===== src/rtl/assoc_cache.sv =====
// 2-way set-associative write-through data cache with LRU replacement and beat-wise block refill.
// Define CACHE_STATS_EN to add the hit_count / miss_count statistics outputs.
module assoc_cache #(
  parameter int unsigned DATA_WIDTH      = 32,
  parameter int unsigned ADDR_WIDTH      = 32,
  parameter int unsigned SETS            = 4,
  parameter int unsigned WORDS_PER_BLOCK = 4
) (
  input  logic                  clk,
  input  logic                  rst,
  input  logic                  rd,
  input  logic                  wr,
  input  logic [ADDR_WIDTH-1:0] addr,
  input  logic [DATA_WIDTH-1:0] wdata,
  input  logic                  byte_addr,
  output logic [DATA_WIDTH-1:0] rdata,
  output logic                  hit,
  output logic                  stall,
  output logic                  mem_req,
  output logic                  mem_we,
  output logic [ADDR_WIDTH-1:0] mem_addr,
  output logic [DATA_WIDTH-1:0] mem_wdata,
  output logic [3:0]            mem_be,
  input  logic                  mem_ready,
  input  logic [DATA_WIDTH-1:0] mem_rdata
`ifdef CACHE_STATS_EN
  ,
  output logic [31:0]           hit_count,
  output logic [31:0]           miss_count
`endif
);

  localparam int unsigned OFF_W   = $clog2(WORDS_PER_BLOCK);
  localparam int unsigned IDX_W   = $clog2(SETS);
  localparam int unsigned TAG_LSB = 2 + OFF_W + IDX_W;
  localparam int unsigned TAG_W   = ADDR_WIDTH - TAG_LSB;

  typedef enum logic [1:0] {S_IDLE, S_REFILL, S_WRITE} state_e;

  state_e                  state_q, state_d;
  logic [OFF_W-1:0]        beat_q, beat_d;
  logic                    victim_q, victim_d;
  logic [SETS-1:0]         valid_q [2];
  logic [SETS-1:0]         lru_q;
  logic [TAG_W-1:0]        tag_q   [2][SETS];
  logic [DATA_WIDTH-1:0]   data_q  [2][SETS][WORDS_PER_BLOCK];

  logic [1:0]              byte_sel;
  logic [OFF_W-1:0]        off;
  logic [IDX_W-1:0]        idx;
  logic [TAG_W-1:0]        tag;
  logic [1:0]              way_hit;
  logic                    lookup_hit;
  logic                    hit_way;
  logic [DATA_WIDTH-1:0]   word;
  logic [DATA_WIDTH-1:0]   load_data;
  logic [3:0]              wr_be;
  logic [DATA_WIDTH-1:0]   wr_word;
  logic [DATA_WIDTH-1:0]   merged;

  logic start_refill, fill_beat, fill_done, rd_hit, wr_hit_upd;

  assign byte_sel = addr[1:0];
  assign off      = addr[2 +: OFF_W];
  assign idx      = addr[2 + OFF_W +: IDX_W];
  assign tag      = addr[TAG_LSB +: TAG_W];

  // Tag compare across both ways of the addressed set
  always_comb begin
    for (int w = 0; w < 2; w++) begin
      way_hit[w] = valid_q[w][idx] && (tag_q[w][idx] == tag);
    end
  end

  assign lookup_hit = |way_hit;
  assign hit_way    = way_hit[1];
  assign word       = data_q[hit_way][idx][off];
  assign load_data  = byte_addr ? DATA_WIDTH'(word[{byte_sel, 3'b000} +: 8]) : word;
  assign wr_be      = byte_addr ? 4'(4'b0001 << byte_sel) : 4'b1111;
  assign wr_word    = byte_addr ? {4{wdata[7:0]}} : wdata;

  always_comb begin
    merged = word;
    for (int b = 0; b < 4; b++) begin
      if (wr_be[b]) merged[8*b +: 8] = wr_word[8*b +: 8];
    end
  end

  // Next-state and output decode; reset forces the request-facing outputs low
  always_comb begin
    state_d      = state_q;
    beat_d       = beat_q;
    victim_d     = victim_q;
    hit          = 1'b0;
    stall        = 1'b0;
    rdata        = '0;
    mem_req      = 1'b0;
    mem_we       = 1'b0;
    mem_addr     = {addr[ADDR_WIDTH-1:2], 2'b00};
    mem_wdata    = wr_word;
    mem_be       = wr_be;
    start_refill = 1'b0;
    fill_beat    = 1'b0;
    fill_done    = 1'b0;
    rd_hit       = 1'b0;
    wr_hit_upd   = 1'b0;
    unique case (state_q)
      S_IDLE: begin
        if (wr) begin
          stall   = 1'b1;
          state_d = S_WRITE;
        end else if (rd) begin
          if (lookup_hit) begin
            hit    = 1'b1;
            rdata  = load_data;
            rd_hit = 1'b1;
          end else begin
            stall        = 1'b1;
            start_refill = 1'b1;
            state_d      = S_REFILL;
            victim_d     = !valid_q[0][idx] ? 1'b0 :
                           (!valid_q[1][idx] ? 1'b1 : lru_q[idx]);
          end
        end
      end
      S_REFILL: begin
        mem_req  = 1'b1;
        stall    = 1'b1;
        mem_addr = {addr[ADDR_WIDTH-1:2+OFF_W], beat_q, 2'b00};
        if (mem_ready) begin
          fill_beat = 1'b1;
          beat_d    = beat_q + OFF_W'(1);
          if (beat_q == OFF_W'(WORDS_PER_BLOCK - 1)) begin
            fill_done = 1'b1;
            beat_d    = '0;
            state_d   = S_IDLE;
          end
        end
      end
      S_WRITE: begin
        mem_req = 1'b1;
        mem_we  = 1'b1;
        stall   = ~mem_ready;
        if (mem_ready) begin
          wr_hit_upd = lookup_hit;
          state_d    = S_IDLE;
        end
      end
      default: state_d = S_IDLE;
    endcase
    if (rst) begin
      hit          = 1'b0;
      stall        = 1'b0;
      rdata        = '0;
      mem_req      = 1'b0;
      mem_we       = 1'b0;
      start_refill = 1'b0;
      fill_beat    = 1'b0;
      fill_done    = 1'b0;
      rd_hit       = 1'b0;
      wr_hit_upd   = 1'b0;
    end
  end

  // Victim is invalidated at refill start so an abandoned refill never leaves a stale line
  always_ff @(posedge clk or posedge rst) begin
    if (rst) begin
      state_q    <= S_IDLE;
      beat_q     <= '0;
      victim_q   <= 1'b0;
      lru_q      <= '0;
      valid_q[0] <= '0;
      valid_q[1] <= '0;
    end else begin
      state_q  <= state_d;
      beat_q   <= beat_d;
      victim_q <= victim_d;
      if (start_refill) valid_q[victim_d][idx] <= 1'b0;
      if (fill_done)    valid_q[victim_q][idx] <= 1'b1;
      if (rd_hit || wr_hit_upd) lru_q[idx] <= ~hit_way;
    end
  end

  always_ff @(posedge clk) begin
    if (fill_beat)  data_q[victim_q][idx][beat_q] <= mem_rdata;
    if (fill_done)  tag_q[victim_q][idx] <= tag;
    if (wr_hit_upd) data_q[hit_way][idx][off] <= merged;
  end

`ifdef CACHE_STATS_EN
  logic [31:0] hit_cnt_q, miss_cnt_q;
  logic        after_refill_q;

  // The replayed lookup that completes a miss is not counted as a hit
  always_ff @(posedge clk or posedge rst) begin
    if (rst) begin
      hit_cnt_q      <= '0;
      miss_cnt_q     <= '0;
      after_refill_q <= 1'b0;
    end else begin
      after_refill_q <= fill_done;
      if (rd_hit && !after_refill_q) hit_cnt_q <= hit_cnt_q + 32'd1;
      if (start_refill)              miss_cnt_q <= miss_cnt_q + 32'd1;
    end
  end

  assign hit_count  = hit_cnt_q;
  assign miss_count = miss_cnt_q;
`endif

endmodule


===== config.mk =====
export PLATFORM = asap7
export DESIGN_NAME = assoc_cache
export DESIGN_NICKNAME = d
export VERILOG_FILES = /design/src/rtl/assoc_cache.sv
export SDC_FILE = /design/constraint.sdc
export NUM_CORES = 1
export LEC_CHECK = 0
export BUFFER_PORTS_ARGS = -buffer_cell BUFx2_ASAP7_75t_R
export CAP_MARGIN = 20
export CORE_MARGIN = 2.5
export CORE_UTILIZATION = 69
export CORNER = BC
export CTS_BUF_LIST = BUFx4_ASAP7_75t_R
export CTS_CLUSTER_DIAMETER = 25
export DETAILED_ROUTE_END_ITERATION = 16
export PLACE_DENSITY = 0.89
export SYNTH_ARGS = -nofsm -noshare
export SYNTH_HDL_FRONTEND = slang
export SYNTH_SLANG_ARGS = --single-unit

===== constraint.sdc =====
# times in ps, capacitances in fF
create_clock -name clk -period 1066 [get_ports clk]
set_input_delay 106.6 -clock clk [delete_from_list [all_inputs] [get_ports clk]]
set_output_delay 106.6 -clock clk [all_outputs]
set_load 1 [all_outputs]

* Word level (Yosys, flattened, before mapping)
Memories as Yosys holds them, arrays and structs flattened.
Index checks and enable logic that the tools add are counted.
** Word-level totals
- Register bits after elaboration :: 17
- RAM bits :: 1232
- Logic and storage cells :: 158
- Memories :: 2
** Memory list
- data_q :: words 2, bits a word 512, rd ports 1, clocked after Yosys merged registers in 0, write ports 1, line 46 : logic [DATA_WIDTH-1:0] data_q [2][SETS][WORDS_PER_BLOCK];
- tag_q :: words 2, bits a word 104, rd ports 2, clocked after Yosys merged registers in 0, write ports 1, line 45 : logic [TAG_W-1:0] tag_q [2][SETS];
** Cells by class
- $add $sub $neg :: 1
- Magnitude comparators :: 12
- Equal/unequal tests :: 10
- Shift-type cells :: 2
- Multiplexer cells :: 100
- Bitwise operators :: 10
- Reductions and logical operators :: 15
** Operator list (count)
- 512-bit two-way mux :: 4
- 128-bit demux with 2-bit select :: 2
- 128-bit two-way mux :: 4
- 512-bit OR reduction :: 1
- 32-bit two-way mux :: 11
- 128-bit binary-select mux with 2-bit select :: 1
- 26-bit two-way mux :: 5
- 32-bit demux with 2-bit select :: 2
- 26-bit binary-select mux with 2-bit select :: 2
- 104-bit two-way mux :: 1
- 32-bit binary-select mux with 2-bit select :: 1
- 26-bit demux with 2-bit select :: 1
- 26-bit equality test :: 2
- 8-bit two-way mux :: 6
- 1-bit two-way mux :: 40
- 32-bit by 6-bit variable part select with 8-bit output :: 1
- 4-bit two-way mux :: 4
- 2-bit two-way mux :: 7
- 3-bit >= comparator (second input constant) :: 3
- 3-bit by 1-bit less-than comparator with 1-bit output (second input constant) :: 3
- 2-bit inverter with 3-bit output :: 3
- 8-bit bitwise AND :: 1
- 4-bit demux with 1-bit select :: 2
- 1-bit logical AND :: 8
- other kinds (24) :: 35

* Depth between registers and ports, before layout
Gate-level depths: netlist of the first run.
- Depth in word-level cells :: 21
- Gate-level depth with buffers :: 20
- Depth with buffers taken out :: 12

* Worst setup path after synthesis of the first run
OpenSTA, ideal clock, no wires.
- Path kind :: input to output
- Start :: input addr[5]
- End :: output rdata[0]
- Arrival :: 437.3 ps
- Setup slack :: 522.1 ps
- Stages on the path :: 18
- Cells stage by stage :: BUFx6f -> INVx2 -> BUFx6f -> BUFx12f -> AO211x2 -> OA21x2 -> AND5x1 -> AND4x1 -> AND5x2 -> BUFx6f -> INVx3 -> BUFx6f -> BUFx6f -> OA21x2 -> AND3x1 -> OR5x1 -> AO32x1 -> AOI21x1
** Between the ends
- Longest elaborated chain between the ends :: 20
** RTL lines
- start: declaration :: line 13 : input logic [ADDR_WIDTH-1:0] addr,
- 2-bit inverter with 3-bit output (not written as such) :: line 71, 77
- 26-bit binary-select mux with 2-bit select :: line 71 : way_hit[w] = valid_q[w][idx] && (tag_q[w][idx] == tag);
- 26-bit two-way mux (not written as such) (2 in series) :: line 71
- 26-bit equality test :: line 71
- 1-bit logical AND :: line 71
- memory read 2 x 512 bit
- 128-bit binary-select mux with 2-bit select :: line 77 : assign word = data_q[hit_way][idx][off];
- 128-bit two-way mux (not written as such) (2 in series) :: line 77
- 32-bit binary-select mux with 2-bit select :: line 77
- 32-bit two-way mux (not written as such) (2 in series) :: line 77
- 32-bit by 6-bit variable part select with 8-bit output :: line 78 : assign load_data = byte_addr ? DATA_WIDTH'(word[{byte_sel, 3'b000} +: 8]) : word;
- 32-bit two-way mux :: line 78
- 32-bit two-way mux (*) :: line 113 : if (lookup_hit) begin
- 32-bit two-way mux (*) :: line 112 : end else if (rd) begin
- 32-bit two-way mux (*) :: line 109 : if (wr) begin
- 32-bit two-way mux (*) :: line 107 : unique case (state_q)
- 32-bit two-way mux (*) :: line 151 : if (rst) begin
- end: declaration :: line 16 : output logic [DATA_WIDTH-1:0] rdata,
Every way passes the cells marked *; elsewhere a longest branch is shown, timed or not. The select of a mux whose other input is x is not followed.

* Worst setup path after layout of the first run
- Start :: input addr[5]
- End :: output rdata[2]
Same word-level chain as after synthesis.

==> results.cfg, run 1 <==
[timing]
worst_clock_skew_ps = 11.3
rsz0062_at_grt = false
fmax_ghz = 1.11
finalSetupTns_ps = 0
max_slew_margin_pct = 6.99
setup_viol = 0
hold_violations = 0
period_minus_slack_ps = 897
post-route-period-util_pct = 84.2
slew_viol_final = 0
tightest_slew_ps = 298

[worst_setup_path]
slowest_delay_ps = 121
cp_cell_sequence = BUFx6f, INVx2, AO211x2, AO21x1, AOI22x1, AND3x1, NAND3x2, NOR3x2, BUFx6f, OAI21x1, AND3x1, OR5x1, AO32x1, AOI21x1, BUFx2
worst-r2r-setup-slack_ps = 437
worstSetupPathType = in -> out
startpoint_type = primary input
rr_worst_depth = 13
reg2reg_to = data_q[1][377]$_DFFE_PP_
slowest_stage = INVx2
path_max_fanout = 86
cp.required_ps = 959
endpoint = rdata[2]
cp_top_family = buffers and inverters
timing.rr.start = tag_q[1][0]$_DFFE_PP_
crit_arrival_ps = 791
endpoint_kind = primary output
critical_path_buf_inv_count = 4
startpoint = addr[5]
path_depth = 15

[layout]
fillers = 6827
drive_gt1_share_pct = 26.7
diodes = 0
num-nets-final = 7602
final_common_cell = NAND2x1
utilization_pct = 70.7
area_growth_pct = 1.09
mostFrequentLayoutCells = 1247 x NAND2x1, 1232 x DFFHQNx1, 573 x AO21x1, 558 x INVx1, 504 x OA21x2

[synthesis]
synth_cell_type_count = 45
syn_inst = 7777
ys_warn_count = 1
ys_seq_area_share_pct = 37.3
dominantRegCellSynth = DFFHQNx1
syn_avg_cell_area_um2 = 0.126
yosys_register_bits = 1249
netlist_area_um2 = 979
synthArstFlopShare_pct = 1.36

[drt]
drt_iter0_markers = 1899
drc = 0
wl_m3_um = 12700
drtPass1Iterations = 5
vias_per_cell = 9.17
wl_per_cell_um = 3.35
dr_wl_m4_um = 5170
vias = 73277
drt-m2-wl_um = 7400
finalWirelength_um = 26800
final_antenna_net_count = 0

[floorplan]
ios = 206
num_rows = 138
start_util_pct = 69.9
core_um2 = 1400
die_w_um = 42.7
die_area_um2 = 1820
die_h_um = 42.7

[cts]
cts_buffer_depth = 3
tritoncts = done
cts.htree.levels = 4
cts_made_buffers = 207
cts_resized = 0
clk_latency_ps = 104
clkSlewWorstSetupHoldPaths_ps = 14
cts_sinks = 1249
post_cts.repair.setup_buffers = 0
hold_buffers = 0
clock-root-buffer = BUFx4

[global_routing]
grt_max_degree = 103
grt_first_pass_wirelength_um = 38200
grt_overflow = 0
grtUsageTotal_pct = 16.9
grt_pass1_vias = 64127

[placement]
numPortBuffers = 203
gp_congestion = 0.622
place_hpwl_um = 15900

[worst_hold_path]
hp-class = in -> reg

[power_and_ir_drop]
p_leak_nw = 675
power.density_nw_per_um2 = 5320
vdd_drop_max_uv = 2540

[job]
drv_cap = 0

[outcome]
status = finished, final reports clean
[synth_stat cells, types with 152 or more instances]
cell type | instances | share of area [%]
OA21x2 | 504 | 5.3
OA211x2 | 194 | 2.3
NOR2x1 | 508 | 4.5
OA22x2 | 430 | 6.4
NAND2x1 | 1251 | 11
DFFHQNx1 | 1232 | 37
OR3x1 | 481 | 4.3
BUFx3 | 152 | 1.4
OAI21x1 | 174 | 2.1
BUFx2 | 630 | 4.7
INVx1 | 553 | 2.5
AO21x1 | 573 | 5.1
[power breakdown]
part	internal, mW	leakage [nW]	switching [mW]
Combinational	0.669	477	0.538
Clock	0.680	24.7	0.673
Sequential	2.48	173	0.236
[final cells by class]
class / instances / area, um^2 / area share (%)
clock inverter: 51 / 3.08 / 0.311
timing repair buffer: 306 / 28.5 / 2.88
multi-input combinational: 5162 / 527 / 53.2
tie: 19 / 0.831 / 0.0839
inverter: 555 / 24.3 / 2.46
tap: 346 / 10.1 / 1.02
clock buffer: 301 / 30.7 / 3.10
sequential: 1249 / 366 / 36.9
[logic make-up after synthesis]
group                  after synthesis  synth area share, %
other                                2              0.00893
AO/OA/AOI/OAI                     2191                 25.7
AND/OR/NAND/NOR                   2952                 27.7
buffers and inverters             1364                 8.93
flip-flops                        1249                 37.3
XOR/XNOR                            19                0.311
[worst min path at each step]
| stage | cells after the start | end | start |
|---|---|---|---|
| 6_report | 3 | state_q[0]$_DFFE_PP0P_ | mem_ready |
| 4_1_cts | 3 | state_q[0]$_DFFE_PP0P_ | mem_ready |
| 3_3_place_gp | 2 | data_q[0][125]$_DFFE_PP_ | data_q[0][125]$_DFFE_PP_ |
| 3_5_place_dp | 2 | data_q[1][440]$_DFFE_PP_ | data_q[1][440]$_DFFE_PP_ |
| 2_1_floorplan | 2 | data_q[0][104]$_DFFE_PP_ | data_q[0][104]$_DFFE_PP_ |
| 5_1_grt | 3 | state_q[0]$_DFFE_PP0P_ | mem_ready |
[state kept, by name, indices dropped and copies added, names as in the netlist]
signal    count
data_q     1024
tag_q       208
valid_q       8
lru_q         4
beat_q        2
state_q       2
victim_q      1
[metal layers]
metal  up-vias  GRT usage, %  share of wire, %
M2       38560          35.6                28
M4        1124          7.08                19
M1       25976             -                 -
M7           -         0.100             0.082
M6           6        0.0100              0.17
M5          53          5.91               5.4
M3        7558          34.1                47
[per-stage QoR]
stage	setup slack, ps	cell area, um^2	hold slack (ps)	power, mW	cells
CTS	233	989	18.1	5.23	7987
global route	192	990	17.0	5.37	7989
detailed placement	239	956	44.0	3.96	7635
finish	169	990	26.7	5.27	7989
global placement	233	950	44.0	3.93	7611
floorplan	522	980	43.3	3.83	7794
[tightest hold or removal path, cell delays in order]
cell,delay (ps)
BUFx2,12
NAND2x1,6
AO21x1,14
No activity file was read; power rests on OpenSTA's default activity.
==> run 2: changes to the inputs <==
- CORE_UTILIZATION: 69 -> 58
- PLACE_DENSITY: 0.89 -> 0.8
- clock period: 1066 -> 790 ps (I/O delays scaled with it)
==> run 2 against run 1 <==
Register-to-register slack got worse by 160 ps. Clock skew down 1.1 ps. Total power rose by 35%. Design area up 0.78%. Final cell count is 1.5% higher. Critical path type unchanged. Largest cell class unchanged.
==> results.cfg, run 2 (synthesized netlist as in run 1, its figures left out) <==
[layout]
largest-register = data_q
multi_input_area_um2 = 527
largestRegisters = data_q: 1024 flops, tag_q: 208 flops, valid_q: 8 flops
fillers = 8314
area_growth_pct = 1.89
seq_area_um2 = 366
finalInstanceArea_um2 = 998
diodes = 0
num-nets-final = 7697
drive_gt1_share_pct = 27.6
largest_register_ffs = 1024
final_common_cell = NAND2x1
utilization_pct = 59.6
mostFrequentLayoutCells = 1247 x NAND2x1, 1232 x DFFHQNx1, 573 x AO21x1, 552 x INVx1, 504 x OA21x2

[global_routing]
grt_overflow = 0
grt_pass1_vias = 64166
grt_first_pass_wirelength_um = 39000
grt_max_degree = 132
grtUsageTotal_pct = 14.9

[floorplan]
start_util_pct = 58.5
num_rows = 151
ios = 206
die_w_um = 46.1
core_um2 = 1670
die_h_um = 46.1
die_area_um2 = 2120

[drt]
drtPass1Iterations = 5
finalWirelength_um = 27500
vias_per_cell = 9.05
dr_wl_m4_um = 4920
drc = 0
drt_iter0_markers = 1767
wl_per_cell_um = 3.39
wl_m3_um = 13100
vias = 73396
final_antenna_net_count = 0
drt-m2-wl_um = 8320

[worst_hold_path]
min_to = data_q[0][41]$_DFFE_PP_
min_from = mem_rdata[9]
min_path_cells = 3
hp-class = in -> reg

[timing]
period_minus_slack_ps = 710
tightest_slew_ps = 236
fmax_ghz = 1.41
max_slew_margin_pct = 26.2
worst_clock_skew_ps = 10.2
setup_viol = 0
finalSetupTns_ps = 0
rsz0062_at_grt = false
slew_viol_final = 0
hold_violations = 0
post-route-period-util_pct = 89.9

[power_and_ir_drop]
power.density_nw_per_um2 = 7130
vdd_drop_max_uv = 2000
p_leak_nw = 683

[cts]
cts_buffer_depth = 3
cts.htree.levels = 4
cts_sinks = 1249
clk_latency_ps = 106
tritoncts = done
clkSlewWorstSetupHoldPaths_ps = 13
clock-root-buffer = BUFx4
cts_resized = 0
cts_made_buffers = 211

[worst_setup_path]
endpoint_kind = primary output
cp.required_ps = 711
worstSetupPathType = in -> out
reg2reg_to = data_q[0][329]$_DFFE_PP_
path_max_fanout = 52
worst-r2r-setup-slack_ps = 272
crit_arrival_ps = 631
timing.rr.start = tag_q[1][25]$_DFFE_PP_
startpoint_type = primary input
rr_worst_depth = 14
startpoint = addr[5]

[placement]
numPortBuffers = 203
place_hpwl_um = 17300
gp_congestion = 0.600
dpl_cell_area_um2 = 962

[outcome]
status = finished, final reports clean

[job]
drv_cap = 0
[run 2: layout make-up]
class / count / share of cell area (%)
inverter: 555 / 2.44
multi-input combinational: 5162 / 52.8
clock inverter: 55 / 0.346
sequential: 1249 / 36.6
clock buffer: 295 / 3.02
timing repair buffer: 397 / 3.57
tie: 19 / 0.0833
tap: 378 / 1.10
[run 2: power breakdown]
part / internal [mW] / switching, mW / leakage, nW
logic: 0.899 / 0.736 / 486
clock network: 0.903 / 0.911 / 24.5
registers: 3.34 / 0.320 / 173
[run 2: metrics by stage]
stage	std cells	setup slack, ps	total power [mW]	hold WS (ps)
2_1_floorplan	7794	301	5.17	43.3
3_3_place_gp	7719	137	5.32	44.0
3_5_place_dp	7723	132	5.35	44.0
4_1_cts	8107	132	7.07	0.204
5_1_grt	8110	99.4	7.26	0.341
6_report	8110	80.1	7.11	10.4
[run 2: how the worst max path moves through the flow]
stage               slack [ps]        end  depth (start not counted)
floorplan                  301   rdata[0]                         18
global placement           137   rdata[5]                         16
detailed placement         132  rdata[19]                         14
CTS                        132  rdata[19]                         14
global route                99   rdata[5]                         16
finish                      80   rdata[5]                         16
[run 2: per-layer routing]
layer	GRT usage, %	part of all wire (%)	vias up
M7	0.0755	0.058	-
M6	0.0924	0.13	6
M5	3.81	3.9	22
M4	6.36	18	801
M3	30.4	48	6737
M2	32.0	30	39670
M1	-	-	26160
[run 2: timing repair]
action | CTS | global route
hold buffers | 34 | 3
setup buffers | 0 | 0
hold endpoints to repair | 199 | 3
[run 2: critical path, stage by stage]
cell and delay, ps:
BUFx6f 17, BUFx6f 37, AND2x2 31, AO21x1 24, OR3x1 26, AND3x1 17, AND3x1 18, NAND3x2 45
NOR3x2 55, BUFx6f 30, OAI21x1 33, AND3x1 23, OR5x1 26, AO32x1 27, AOI21x1 12, BUFx2 19
==> run 3: changes to the inputs <==
- CORE_UTILIZATION: 58 -> 31
- PLACE_DENSITY: 0.8 -> 0.5
==> run 3 against run 2 <==
Count of clock-buffer cells in the layout rose by 60. Core utilization fell by 27 points. Design area rose by 2.0%. Total power rose by 3.6%. Critical endpoint is now rdata[4]. Combinational power barely moved. Critical path depth did not move. Global-route usage fell by 4.5 points. Final cell count rose by 4.7%. Sequential power barely moved. Non-clock buffer count rose by 88. Register-to-register slack got worse by 47 ps. Largest cell class unchanged.
==> results.cfg, run 3 (synthesized netlist as in run 1, its figures left out) <==
[outcome]
status = finished, final reports clean

[power_and_ir_drop]
vdd_drop_max_uv = 1510
p_seq_share_pct = 49.7
total_power_mw = 7.37
p_int_mw = 5.32
p_sw_mw = 2.04
p_leak_nw = 692
p_clk_share_pct = 27.7
power.density_nw_per_um2 = 7240
power_frac_comb_pct = 22.6
sw_frac_of_total_pct = 27.7

[global_routing]
grt_max_degree = 87
grt_pass1_vias = 63465
grt_first_pass_wirelength_um = 46100
grt_overflow = 0
grtUsageTotal_pct = 10.4

[floorplan]
num_rows = 207
die_h_um = 61.2
core_um2 = 3140
start_util_pct = 31.2
ios = 206
die_area_um2 = 3750
die_w_um = 61.2

[worst_setup_path]
endpoint_kind = primary output
crit_arrival_ps = 689
cp.required_ps = 711
startpoint_type = primary input
cp_top_family = simple AND/OR/NAND/NOR gates
path_max_fanout = 86
rr_worst_depth = 13
slowest_stage = OR3x1
cpMostUsedCell = BUFx6f
timing.rr.start = tag_q[1][1]$_DFFE_PP_
critical_path_buf_inv_count = 4
worst-r2r-setup-slack_ps = 226
worstSetupPathType = in -> out
reg2reg_to = data_q[0][430]$_DFFE_PP_
cp_cell_sequence = BUFx6f, BUFx6f, AND2x2, AO21x1, XNOR2x2, OA211x2, AND5x1, AND5x2, BUFx6f, OR3x1, OA211x2, AND3x1, OR5x1, AO32x1, AOI21x1, BUFx2
slowest_delay_ps = 50

[timing]
fmax_ghz = 1.30
max_slew_margin_pct = 12.8
hold_violations = 0
slew_viol_final = 0
rsz0062_at_grt = false
period_minus_slack_ps = 768
post-route-period-util_pct = 97.3
setup_viol = 0
worst_clock_skew_ps = 12.5
tightest_slew_ps = 279
finalSetupTns_ps = 0

[layout]
fin_cells = 8495
num-nets-final = 7803
mostFrequentLayoutCells = 1247 x NAND2x1, 1232 x DFFHQNx1, 573 x AO21x1, 552 x INVx1, 504 x OA21x2
drive_gt1_share_pct = 28.9
finalInstanceArea_um2 = 1020
largestRegisters = data_q: 1024 flops, tag_q: 208 flops, valid_q: 8 flops
final_common_cell = NAND2x1
area_growth_pct = 3.92
largest_register_ffs = 1024
utilization_pct = 32.4
fillers = 14666
diodes = 0
largest-register = data_q

[cts]
tritoncts = done
clkSlewWorstSetupHoldPaths_ps = 14
cts_buffer_depth = 4
cts_made_buffers = 229
clk_latency_ps = 120
cts.htree.levels = 4
cts_sinks = 1249
clock-root-buffer = BUFx4

[worst_hold_path]
min_to = data_q[0][54]$_DFFE_PP_
hp-class = in -> reg
min_from = mem_rdata[22]
min_path_cells = 4

[placement]
numPortBuffers = 203
gp_congestion = 0.586
place_hpwl_um = 20900
dp_cells = 7997
dpl_cell_area_um2 = 971

[job]
drv_cap = 0

[drt]
drc = 0
vias = 75418
finalWirelength_um = 34200
wl_per_cell_um = 4.02
drtPass1Iterations = 7
final_antenna_net_count = 0
vias_per_cell = 8.88
drt_iter0_markers = 1486
[run 3: cell count changes in the layout (fill, tap and decap cells not counted)]
| cell | before | now |
|---|---|---|
| INVx3 | 5 | 4 |
| BUFx4 | 296 | 356 |
| BUFx2 | 238 | 296 |
| CKINVDCx5p33 | 0 | 1 |
| BUFx12f | 0 | 4 |
| INVx5 | 1 | 0 |
| BUFx6f | 53 | 56 |
| BUFx24 | 2 | 0 |
| INVx2 | 47 | 40 |
| BUFx10 | 2 | 0 |
| BUFx3 | 99 | 126 |
| BUFx16f | 0 | 1 |
| BUFx12 | 2 | 1 |
[run 3: layer usage]
metal	GRT usage (%)	vias up	routed length, um
M3	21.4	4823	16400
M1	-	26406	-
M5	2.40	10	1230
M4	2.78	707	3200
M7	0.294	-	111
M2	23.7	43466	13200
M6	0	6	0
[run 3: what timing repair did]
item | in CTS | in global routing
hold buffers | 95 | 0
setup buffers | 0 | 0
resized for setup | 0 | 0
hold endpoints to repair | 251 | 0
[run 3: how the worst max path moves through the flow]
| stage | start | endpoint | slack [ps] | depth (start not counted) |
|---|---|---|---|---|
| 2_1_floorplan | addr[5] | rdata[0] | 301 | 18 |
| 3_3_place_gp | addr[4] | rdata[10] | 70 | 13 |
| 3_5_place_dp | addr[4] | rdata[9] | 62 | 13 |
| 4_1_cts | addr[4] | rdata[9] | 64 | 13 |
| 5_1_grt | addr[4] | rdata[9] | 31 | 13 |
| 6_report | addr[5] | rdata[4] | 22 | 16 |
[run 3: through the flow]
step	setup slack (ps)	hold slack, ps
2_1_floorplan	301	43.3
3_3_place_gp	69.8	44.1
3_5_place_dp	62.2	44.0
4_1_cts	63.7	0.219
5_1_grt	31.4	2.26
6_report	21.7	12.1
[run 3: worst min-delay path, stage by stage]
cell    delay [ps]
BUFx2           11
BUFx2           17
AO21x1          17
OA21x2          16
[run 3: final cells by class]
type | count | area [um^2] | area share (%)
tie | 19 | 0.831 | 0.0817
clock buffer | 355 | 36.2 | 3.56
clock inverter | 47 | 3.18 | 0.312
timing repair buffer | 485 | 42.5 | 4.17
sequential | 1249 | 366 | 35.9
inverter | 555 | 24.3 | 2.39
tap | 623 | 18.2 | 1.79
multi-input combinational | 5162 | 527 | 51.8
[run 3: power groups by stage]
stage | registers [mW] | clock network [mW] | logic [mW]
floorplan | 3.72 | 0 | 1.45
global placement | 3.75 | 0 | 1.62
detailed placement | 3.75 | 0 | 1.64
CTS | 3.66 | 2.05 | 1.66
global route | 3.68 | 2.15 | 1.73
finish | 3.66 | 2.04 | 1.67
